--- src/rtl/note_detect_if.sv ---
// Tone-detector signal bundle: raw tone input in, note result and period out.
// Latency: none (wires only).
// Backpressure: none; results are level/pulse outputs the consumer samples.
//
// Ports (via modports):
//   master : drives tonein, observes noteout/note_valid/note_strobe/period
//   slave  : the detector itself
interface note_detect_if #(
    parameter int CNT_W = 20
);
    logic             tonein;
    logic [6:0]       noteout;
    logic             note_valid;
    logic             note_strobe;
    logic [CNT_W-1:0] period;

    modport master (
        output tonein,
        input  noteout,
        input  note_valid,
        input  note_strobe,
        input  period
    );

    modport slave (
        input  tonein,
        output noteout,
        output note_valid,
        output note_strobe,
        output period
    );
endinterface

--- src/rtl/note_detect.sv ---
// Pitch detector: measures the period of a square tone and reports which of the 29 table notes it is.
// Latency: outputs update 30 clk after the synchronised rising edge that completes a period.
// Backpressure: none; note_strobe is a single-cycle pulse whenever noteout/note_valid change.
//
// Ports:
//   clk      in   system clock
//   reset_n  in   asynchronous active-low reset
//   det      slave modport of note_detect_if: tonein in; noteout, note_valid,
//            note_strobe, period out
//
// TABLE_SHIFT right-shifts every divider constant before P_k = 2*(DIV_k+1) is
// formed; 0 gives the audio note table for a 50 MHz clock, larger values suit
// proportionally slower clocks or scaled tone rates.
module note_detect #(
    parameter int CNT_W       = 20,
    parameter int MAX_PERIOD  = 400000,
    parameter int TOL_SHIFT   = 6,
    parameter int STABLE      = 3,
    parameter int TABLE_SHIFT = 0
) (
    input  logic          clk,
    input  logic          reset_n,
    note_detect_if.slave  det
);

    localparam int               MC_W     = $clog2(STABLE + 1);
    localparam logic [CNT_W-1:0] MAX_C    = CNT_W'(MAX_PERIOD);
    localparam logic [MC_W-1:0]  STABLE_C = MC_W'(STABLE);
    localparam logic [6:0]       NONE     = 7'd127;
    localparam logic [4:0]       K_LAST   = 5'd28;
    localparam logic [4:0]       K_DONE   = 5'd29;

    typedef enum logic [1:0] {
        SEEK     = 2'd0,
        MEASURE  = 2'd1,
        CLASSIFY = 2'd2
    } state_t;

    // Full period in clk cycles for note k (indices above 28 alias note 28).
    function automatic logic [CNT_W-1:0] note_period(input logic [4:0] k);
        logic [17:0] div;
        case (k)
            5'd0:    div = 18'd191114;
            5'd1:    div = 18'd180385;
            5'd2:    div = 18'd170262;
            5'd3:    div = 18'd160705;
            5'd4:    div = 18'd151686;
            5'd5:    div = 18'd143173;
            5'd6:    div = 18'd135136;
            5'd7:    div = 18'd127552;
            5'd8:    div = 18'd120389;
            5'd9:    div = 18'd113636;
            5'd10:   div = 18'd107259;
            5'd11:   div = 18'd101239;
            5'd12:   div = 18'd95558;
            5'd13:   div = 18'd90194;
            5'd14:   div = 18'd85132;
            5'd15:   div = 18'd80354;
            5'd16:   div = 18'd75845;
            5'd17:   div = 18'd71558;
            5'd18:   div = 18'd67567;
            5'd19:   div = 18'd63775;
            5'd20:   div = 18'd60197;
            5'd21:   div = 18'd56817;
            5'd22:   div = 18'd53629;
            5'd23:   div = 18'd50619;
            5'd24:   div = 18'd47777;
            5'd25:   div = 18'd45097;
            5'd26:   div = 18'd42566;
            5'd27:   div = 18'd40176;
            default: div = 18'd37921;
        endcase
        return CNT_W'((({14'd0, div} >> TABLE_SHIFT) + 32'd1) << 1);
    endfunction

    // ---------------------------------------------------------------
    // Input synchroniser and edge detect
    // ---------------------------------------------------------------
    logic sync1_q, sync2_q, dly_q;
    logic rise;

    always_ff @(posedge clk or negedge reset_n) begin
        if (!reset_n) begin
            sync1_q <= 1'b0;
            sync2_q <= 1'b0;
            dly_q   <= 1'b0;
        end else begin
            sync1_q <= det.tonein;
            sync2_q <= sync1_q;
            dly_q   <= sync2_q;
        end
    end

    assign rise = sync2_q & ~dly_q;

    // ---------------------------------------------------------------
    // Period counter: cleared by every rise, otherwise counts up and
    // parks at MAX_PERIOD so a dead input never wraps into a fake period.
    // ---------------------------------------------------------------
    logic [CNT_W-1:0] cnt_q, cnt_d;

    always_comb begin
        cnt_d = cnt_q;
        if (rise)
            cnt_d = '0;
        else if (cnt_q < MAX_C)
            cnt_d = cnt_q + CNT_W'(1);
    end

    always_ff @(posedge clk or negedge reset_n) begin
        if (!reset_n)
            cnt_q <= '0;
        else
            cnt_q <= cnt_d;
    end

    // ---------------------------------------------------------------
    // FSM state and registered outputs
    // ---------------------------------------------------------------
    state_t           state_q;
    logic [4:0]       k_q;
    logic [6:0]       result_q;
    logic [6:0]       cand_q;
    logic [MC_W-1:0]  mcnt_q;
    logic [6:0]       noteout_q;
    logic             valid_q;
    logic             strobe_q;
    logic [CNT_W-1:0] period_q;

    // Tolerance test of the measured period against table entry k_q.
    logic [CNT_W-1:0] pk;
    logic [CNT_W:0]   diff;
    logic             hit;

    always_comb begin
        pk   = note_period(k_q);
        diff = ({1'b0, period_q} >= {1'b0, pk}) ? ({1'b0, period_q} - {1'b0, pk})
                                                : ({1'b0, pk} - {1'b0, period_q});
        hit  = (diff <= {1'b0, (pk >> TOL_SHIFT)});
    end

    // Commit of a classification result into the stability filter. An
    // aborted classification commits "no note" so a noisy input cannot lock.
    logic            abort;
    logic            timeout;
    logic [6:0]      commit_res;
    logic [6:0]      cand_d;
    logic [MC_W-1:0] mcnt_d;
    logic [6:0]      note_d;
    logic            valid_d;
    logic            chg;

    always_comb begin
        abort      = (state_q == CLASSIFY) && rise;
        timeout    = (state_q != SEEK) && (cnt_q == MAX_C);
        commit_res = abort ? NONE : result_q;
        cand_d     = cand_q;
        mcnt_d     = mcnt_q;
        if (commit_res == cand_q) begin
            if (mcnt_q < STABLE_C)
                mcnt_d = mcnt_q + MC_W'(1);
        end else begin
            cand_d = commit_res;
            mcnt_d = MC_W'(1);
        end
        note_d  = noteout_q;
        valid_d = valid_q;
        if (mcnt_d == STABLE_C) begin
            note_d  = cand_d;
            valid_d = (cand_d != NONE);
        end
        chg = (note_d != noteout_q) || (valid_d != valid_q);
    end

    always_ff @(posedge clk or negedge reset_n) begin
        if (!reset_n) begin
            state_q   <= SEEK;
            k_q       <= '0;
            result_q  <= NONE;
            cand_q    <= NONE;
            mcnt_q    <= '0;
            noteout_q <= NONE;
            valid_q   <= 1'b0;
            strobe_q  <= 1'b0;
            period_q  <= '0;
        end else begin
            strobe_q <= 1'b0;
            if (timeout) begin
                // Signal lost: drop the note but keep the last period.
                state_q   <= SEEK;
                noteout_q <= NONE;
                valid_q   <= 1'b0;
                cand_q    <= NONE;
                mcnt_q    <= '0;
                strobe_q  <= (noteout_q != NONE) || valid_q;
            end else begin
                case (state_q)
                    SEEK: begin
                        // First edge only gives a timing reference.
                        if (rise)
                            state_q <= MEASURE;
                    end
                    MEASURE: begin
                        if (rise) begin
                            period_q <= cnt_q + CNT_W'(1);
                            k_q      <= '0;
                            result_q <= NONE;
                            state_q  <= CLASSIFY;
                        end
                    end
                    CLASSIFY: begin
                        if (rise || (k_q == K_DONE)) begin
                            cand_q    <= cand_d;
                            mcnt_q    <= mcnt_d;
                            noteout_q <= note_d;
                            valid_q   <= valid_d;
                            strobe_q  <= chg;
                            state_q   <= MEASURE;
                        end else begin
                            // Scan upward; the first hit is the lowest index.
                            if (hit && (result_q == NONE) && (k_q <= K_LAST))
                                result_q <= {2'b00, k_q};
                            k_q <= k_q + 5'd1;
                        end
                    end
                    default: state_q <= SEEK;
                endcase
            end
        end
    end

    assign det.noteout     = noteout_q;
    assign det.note_valid  = valid_q;
    assign det.note_strobe = strobe_q;
    assign det.period      = period_q;

endmodule

--- src/flat_wrapper.sv ---
// flat-port wrapper written by rule: the top's interface ports become plain ports
module note_detect_flat 
#(
    parameter int CNT_W       = 20,
    parameter int MAX_PERIOD  = 400000,
    parameter int TOL_SHIFT   = 6,
    parameter int STABLE      = 3,
    parameter int TABLE_SHIFT = 0
)
  (clk, reset_n, det_tonein, det_noteout, det_note_valid, det_note_strobe, det_period);
  note_detect_if #(.CNT_W(CNT_W)) det_i ();
  input  logic clk;
  input  logic reset_n;
  input wire logic [$bits(det_i.tonein)-1:0] det_tonein;
  output wire logic [$bits(det_i.noteout)-1:0] det_noteout;
  output wire logic [$bits(det_i.note_valid)-1:0] det_note_valid;
  output wire logic [$bits(det_i.note_strobe)-1:0] det_note_strobe;
  output wire logic [$bits(det_i.period)-1:0] det_period;
  assign det_i.tonein = det_tonein;
  assign det_noteout = det_i.noteout;
  assign det_note_valid = det_i.note_valid;
  assign det_note_strobe = det_i.note_strobe;
  assign det_period = det_i.period;
  note_detect #(.CNT_W(CNT_W), .MAX_PERIOD(MAX_PERIOD), .TOL_SHIFT(TOL_SHIFT), .STABLE(STABLE), .TABLE_SHIFT(TABLE_SHIFT)) u_core (.clk(clk), .reset_n(reset_n), .det(det_i));
endmodule
--- config.mk ---
export PLATFORM = ihp-sg13g2
export DESIGN_NAME = note_detect_flat
export DESIGN_NICKNAME = d
export VERILOG_FILES = /design/src/rtl/note_detect_if.sv /design/src/rtl/note_detect.sv /design/src/flat_wrapper.sv
export SDC_FILE = /design/constraint.sdc
export NUM_CORES = 1
export LEC_CHECK = 0
export ABC_CLOCK_PERIOD_IN_PS = 2700
export BUFFER_PORTS_ARGS = -buffer_cell sg13g2_buf_2
export CORE_MARGIN = 25
export CORE_UTILIZATION = 33
export CTS_CLUSTER_DIAMETER = 200
export CTS_CLUSTER_SIZE = 7
export DETAILED_ROUTE_END_ITERATION = 10
export MAX_ROUTING_LAYER = Metal4
export PLACE_DENSITY = 0.5
export SYNTH_ARGS = -nofsm -noshare
export SYNTH_HDL_FRONTEND = slang
export SYNTH_SLANG_ARGS = --single-unit
--- constraint.sdc ---
create_clock -name clk -period 2.7 [get_ports clk]
set_clock_uncertainty 0.1 [all_clocks]
set_input_delay 0 -clock clk [delete_from_list [all_inputs] [get_ports clk]]
set_output_delay 0 -clock clk [all_outputs]
set_load 0.01 [all_outputs]
==> flow_summary_export.csv, run 1 <==
group,metric,value,unit
power_and_ir_drop,clock_power_share,16.0,%
drt,wl_metal2,20000,µm
logic_synthesis,muxShareOfSynthArea,2.13,%
power_and_ir_drop,comb_power_share,62.6,%
power_and_ir_drop,switching_share_of_total_power,39.3,%
drt,detail-route-antenna-nets,0,
final_layout,most-common-layout-cells,"buf_1, nor2_1, o21ai_1",
run_status,violations,"fanout limit, setup timing",
clock_tree,clock_latency_late_sink,0.30,ns
drt,detailroute.wirelength.metal3,18300,µm
drt,initialDrtViolationCount,516,
setup_path,cpMaxStageDelayCell,"dfrbpq_2",
floorplan,chipWidth,260,µm
logic_synthesis,post_synthesis_sequential_area_ratio,24.5,%
drt,route.final.wire_length,39600,µm
floorplan,nWellTaps,0,
place,dpl.hpwl,32700,µm
setup_path,critical-path-max-stage-delay,0.23,ns
hold_path,hold_path_class,"in2reg",
setup_path,crit_path_max_fanout,8,
clock_tree,tritoncts.num_buffers,17,
timing,timing.fmax,317,MHz
timing,slew_viol_final,0,
global_route,grtUsagemetal4,0.0818,%
drt,metal4_length,1290,µm
global_route,grt_max_degree,17,
drt,route.detailed.vias_per_inst,5.90,
logic_synthesis,synth_fp_nets,1182,
timing,fin_crit_sh,117,%
power_and_ir_drop,max_rail_drop_vdd,9050,µV
final_layout,layout.cell_area.non_filler,19100,µm²
power_and_ir_drop,total_leakage_power,1620,nW
final_layout,share_of_final_layout_standard_cells_stronger_than_drive_strength_1,14.9,%
clock_tree,number_of_levels_the_h_tree_was_split_into,4,
setup_path,cp-start-kind,"register",
place,dp_slack,-0.563,ns
global_route,grt.busiest_layer,"Metal2",
global_route,grt_use_metal3,12.6,%
run,timing.max_cap.violations,0,
floorplan,design.core.area,43600,µm²
timing,setup_viol_count_final,6,
drt,1st_pass_router_iterations,5,
place,dpl-instance-area,17000,µm²
logic_synthesis,synth-main-ff-cell,"dfrbpq_1",
place,globalplace.congestion,0.609,
final_layout,antenna_cells_inserted,0,
logic_synthesis,synthesized_netlist_cell_count,1179,
timing,whs,0.0685,ns
final_layout,fin_cells,1615,
floorplan,die_y,260,µm
setup_path,path_common_cell,"buf_2",
timing,worstMarginPinSlew,0.388,ns
timing,report.final.hold_viol_count,0,
clock_tree,clk_pin_slew,0.03,ns
final_layout,area_growth_syn_to_layout,30.7,%
drt,route.detailed.drc,0,
run_status,status,"complete, but fails checks",
setup_path,timing.critical_path.cells,"buf_8 > buf_8 > nand2b_1 > buf_2 > a21oi_2 > a221oi_1 > buf_8 > xnor2_1 > buf_2 > nor3_2 > buf_2 > nand3_1 > a221oi_1 > buf_2 > o21ai_1 > a21oi_1 > o21ai_1 > xor2_1 > nand4_1 > buf_4 > nor4_2 > buf_4 > nand2_2 > o21ai_1",
global_route,gr-total-overflow,0,
clock_tree,root_buffer,"buf_8",
drt,vias,9527,
clock_tree,max-clock-path-buffers,2,
final_layout,layout.nets,1613,
place,place.port_buffers,31,
power_and_ir_drop,seq_power_share,21.4,%
power_and_ir_drop,power.density,412,nW/µm²
logic_synthesis,post_synth_xor_area_fraction,9.35,%
global_route,track_usage,10.4,%
floorplan,floorplan.initialDensity,33.5,%
global_route,global_route_wire_length_before_repair,61300,µm
setup_path,worstSetupPathType,"reg2reg",
place,dpl.cell_count,1512,
drt,post_drt_wl_per_cell,24.5,µm
clock_tree,numClockSinks,73,
logic_synthesis,yosys.area_share.simple,33.1,%
global_route,grt_pass1_vias,9532,
logic_synthesis,synth-compound-area-share,19.9,%
setup_path,worst-endpoint-required,2.77,ns
global_route,antenna_found_initial,0,
power_and_ir_drop,switchingPower,3.09,mW
logic_synthesis,ys.warnings.count,1,
logic_synthesis,synth_cell_types,39,
global_route,globalRoutemetal2Util,18.0,%
clock_tree,tritoncts_clock_tree,"done",
timing,timing.final.ws_setup,-0.458,ns
timing,layout_min_cycle_time,3.16,ns
floorplan,row_count,55,
final_layout,most_common_cell_after_layout_fill_and_taps_aside,"buf_1",
floorplan,die_area,67800,µm²
setup_path,crit_arrival,3.23,ns
setup_path,crit_path_end_kind,"register",
logic_synthesis,synth_comb_area_leader,"simple AND/OR/NAND/NOR gates",
logic_synthesis,syn_area_per_cell,12.4,µm²
power_and_ir_drop,int_pwr,4.76,mW
timing,drv_fanout,1,
floorplan,ioPinCount,32,
timing,max-slew-margin-rel,84.5,%
timing,rsz0062_at_grt,"true",
logic_synthesis,synth_seq_cells,73,
timing,setup_total_negative_slack,-2.66,ns
logic_synthesis,synthesis.area,14600,µm²
layout make-up:
cell class	instances	area, µm²
Fill cell	2841	24500
Multi-Input combinational cell	933	9700
Timing Repair Buffer	532	4700
Sequential cell	73	3590
Clock buffer	17	749
Inverter	53	299
Clock inverter	7	38.1
worst max-delay path, delay by kind of cell, from the launching register on:
kind	cells	cell delay, ns
AO/OA/AOI/OAI	7	0.71
buffers and inverters	9	1.07
flip-flops	1	0.23
AND/OR/NAND/NOR	6	0.70
XOR/XNOR	2	0.21
routing by layer:
metal	up-vias	share of wire (%)
Metal5	-	0
Metal4	0	3.3
Metal2	4308	51
Metal1	4973	-
Metal3	246	46
metrics by stage:
stage	total power, mW	utilization [%]
after global placement	6.07	39.0
final	7.85	43.7
after floorplan	4.44	-
after global routing	8.37	43.7
after detailed placement	6.06	39.0
after CTS	7.54	42.4
sequential cells by signal, indices dropped and copies added (netlist names), 2 cells and up:
signal and count:
u_core.result_q 6, u_core.k_q 5, u_core.det.noteout 7, u_core.det.period 20, u_core.mcnt_q 2, u_core.state_q 2
u_core.cand_q 6, u_core.cnt_q 20
worst paths after layout:
kind | from | end | slack (ns) | cells after the start
hold / removal | det_tonein | u_core.sync1_q | 0.07 | 2
min in group asynchronous | reset_n | u_core.cnt_q[17] | 0.19 | 2
setup reg to reg | u_core.k_q[1] | u_core.result_q[2] | -0.46 | 24
hold reg to reg | u_core.sync1_q | u_core.sync2_q | 0.09 | 0
max in group asynchronous | reset_n | u_core.result_q[3] | 1.48 | 5
setup / recovery | u_core.k_q[1] | u_core.result_q[2] | -0.46 | 24
synth_stat cells, types with 28 or more instances:
cell / instances / area [µm²]
inv_1: 51 / 278
dfrbpq_1: 73 / 3580
o21ai_1: 109 / 989
nor2_1: 137 / 994
nor3_1: 35 / 318
buf_2: 28 / 254
and2_1: 38 / 345
a21oi_1: 77 / 699
xnor2_1: 73 / 1060
a22oi_1: 30 / 325
nand2_1: 107 / 777
buf_1: 65 / 472
a221oi_1: 40 / 581
nand3_1: 43 / 390
nand2b_1: 30 / 272
power by group through the flow:
stage | Sequential [mW] | Clock, mW | Combinational, mW
after floorplan | 1.64 | 0 | 2.80
after global placement | 1.68 | 0 | 4.39
after detailed placement | 1.68 | 0 | 4.38
after CTS | 1.67 | 1.28 | 4.59
after global routing | 1.69 | 1.33 | 5.36
final | 1.68 | 1.26 | 4.91
kinds of logic after synthesis:
logic type | after synthesis
AND/OR/NAND/NOR | 542
multiplexers | 17
buffers and inverters | 173
flip-flops | 73
XOR/XNOR | 94
AO/OA/AOI/OAI | 280
repair_timing:
| action | 4_1_cts | 5_1_grt |
|---|---|---|
| endpoints found under the setup margin | 6 | 6 |
| endpoints found under the hold margin | 6 | 0 |
| hold buffers | 2 | 0 |
| cloned | 0 | 0 |
| gates resized for setup | 48 | 56 |
| pin swaps | 41 | 53 |
| setup buffers | 46 | 35 |
No activity file was read; power rests on OpenSTA's default activity.
==> inputs of run 2 (changes only) <==
--- a/config.mk
+++ b/config.mk
@@ -12,6 +12,7 @@
 export CTS_CLUSTER_DIAMETER = 200
 export CTS_CLUSTER_SIZE = 7
 export DETAILED_ROUTE_END_ITERATION = 10
+export GPL_TIMING_DRIVEN = 0
 export MAX_ROUTING_LAYER = Metal4
 export PLACE_DENSITY = 0.5
 export SYNTH_ARGS = -nofsm -noshare
==> flow_summary_export.csv, run 2 (same netlist as run 1, synthesis figures left out) <==
group,metric,value,unit
run_status,status,"complete, but fails checks",
run_status,violations,"fanout limit, setup timing",
drt,wl_metal2,20900,µm
timing,setup_total_negative_slack,-5.89,ns
timing,layout_min_cycle_time,3.71,ns
final_layout,layout.cell_area.non_filler,19000,µm²
clock_tree,clk_pin_slew,0.03,ns
place,place.port_buffers,31,
setup_path,path_common_cell,"buf_1",
final_layout,share_of_final_layout_standard_cells_stronger_than_drive_strength_1,15.2,%
global_route,antenna_found_initial,0,
final_layout,area_growth_syn_to_layout,29.9,%
drt,1st_pass_router_iterations,5,
setup_path,cpMaxStageDelayCell,"dfrbpq_2",
drt,route.detailed.vias_per_inst,6.47,
floorplan,die_y,260,µm
final_layout,most_common_cell_after_layout_fill_and_taps_aside,"buf_1",
drt,top_layer,"Metal4",
drt,route.detailed.drc,0,
floorplan,ioPinCount,32,
timing,slew_viol_final,0,
timing,drv_fanout,1,
place,dp_slack,-2.21,ns
clock_tree,max-clock-path-buffers,2,
power_and_ir_drop,finalPower,8.07,mW
global_route,gr-total-overflow,0,
setup_path,r2r_setup_slack,-1.01,ns
drt,detail-route-antenna-nets,0,
global_route,track_usage,11.2,%
clock_tree,numClockSinks,73,
place,dpl.cell_count,1278,
final_layout,most-common-layout-cells,"buf_1, nor2_1, o21ai_1",
place,globalplace.congestion,0.629,
floorplan,floorplan.initialDensity,33.5,%
drt,metal4_length,3500,µm
drt,initialDrtViolationCount,948,
clock_tree,clock_latency_late_sink,0.30,ns
place,dpl-instance-area,15400,µm²
floorplan,design.core.area,43600,µm²
setup_path,cp-start-kind,"register",
timing,setup_viol_count_final,6,
floorplan,nWellTaps,0,
global_route,grt_pass1_vias,9232,
timing,report.final.hold_viol_count,0,
setup_path,worst-endpoint-required,2.76,ns
drt,detailroute.wirelength.metal3,19600,µm
final_layout,layout.nets,1517,
timing,whs,0.0672,ns
setup_path,critical-path-max-stage-delay,0.21,ns
power_and_ir_drop,power.density,426,nW/µm²
drt,vias,9829,
setup_path,crit_path_end_kind,"register",
floorplan,row_count,55,
floorplan,chipWidth,260,µm
clock_tree,tritoncts.num_buffers,17,
setup_path,crit_arrival,3.78,ns
power_and_ir_drop,total_leakage_power,1640,nW
global_route,grt_max_degree,17,
drt,route.final.wire_length,44000,µm
setup_path,worstSetupPathType,"reg2reg",
drt,post_drt_wl_per_cell,28.9,µm
power_and_ir_drop,max_rail_drop_vdd,8780,µV
final_layout,fin_cells,1519,
timing,fin_crit_sh,138,%
floorplan,die_area,67800,µm²
timing,timing.final.ws_setup,-1.01,ns
global_route,global_route_wire_length_before_repair,64300,µm
setup_path,critical_path_buf_inv_count,21,
final_layout,utilization_of_the_core_after_routing,43.5,%
setup_path,crit_path_max_fanout,8,
setup_path,critical_path.top_delay_family,"buffers and inverters",
final_layout,antenna_cells_inserted,0,
clock_tree,number_of_levels_the_h_tree_was_split_into,4,
timing,max-slew-margin-rel,84.2,%
run,timing.max_cap.violations,0,
timing,rsz0062_at_grt,"true",
hold_path,hold_path_class,"in2reg",
place,dpl.hpwl,32800,µm
clock_tree,root_buffer,"buf_8",
timing,worstMarginPinSlew,0.397,ns
clock_tree,tritoncts_clock_tree,"done",
timing,timing.fmax,269,MHz
[run 2: cell count changes in the layout (fill, tap and decap cells not counted), moves of 3 or more]
cell	change
nor4_2	-7
nor4_1	+7
a21oi_1	+3
buf_2	-24
buf_16	+17
a21oi_2	-3
buf_1	-99
buf_4	+9
[run 2: worst reg2reg max path, delay by kind of cell, from the launching register on]
family                 cells  stage delay, ns
DFF                        1            0.21
and+or+nand+nor            7            0.83
muxes                      1            0.12
buffers and inverters     21            1.78
AOI/OAI and AO/OA          5            0.55
[run 2: cell type report]
class	instances	area [µm²]
fillers	2844	24700
multi-input cells	933	9600
flip-flops and latches	73	3590
repair buffers	323	3250
plain buffers	113	1440
clock buffers	17	749
inverters	53	296
clock inverters	7	38.1
[run 2: power by group]
part           switching (mW)  internal [mW]
sequential             0.0610           1.59
combinational            2.80           2.34
clock                   0.377          0.894
[run 2: repair_timing]
item | 4_1_cts | 5_1_grt
hold buffers | 2 | 0
resized for setup | 111 | 59
pin swaps | 56 | 51
endpoints found under the setup margin | 6 | 6
hold endpoints to repair | 2 | 0
setup buffers | 137 | 95
[run 2: path summary, 6_finish.rpt]
| check | cells after the start | startpoint | endpoint |
|---|---|---|---|
| worst max-delay path | 34 | u_core.k_q[2] | u_core.result_q[4] |
| worst min-delay path | 2 | det_tonein | u_core.sync1_q |
| worst max register to register | 34 | u_core.k_q[2] | u_core.result_q[4] |
| worst min register to register | 0 | u_core.sync1_q | u_core.sync2_q |
| max in group asynchronous | 5 | reset_n | u_core.state_q[1] |
| min in group asynchronous | 3 | reset_n | u_core.result_q[1] |
[run 2: routing by layer]
metal	vias to the layer above	GRT usage, %
Metal5	-	-
Metal4	0	0.245
Metal3	540	13.1
Metal2	4500	19.8
Metal1	4789	-
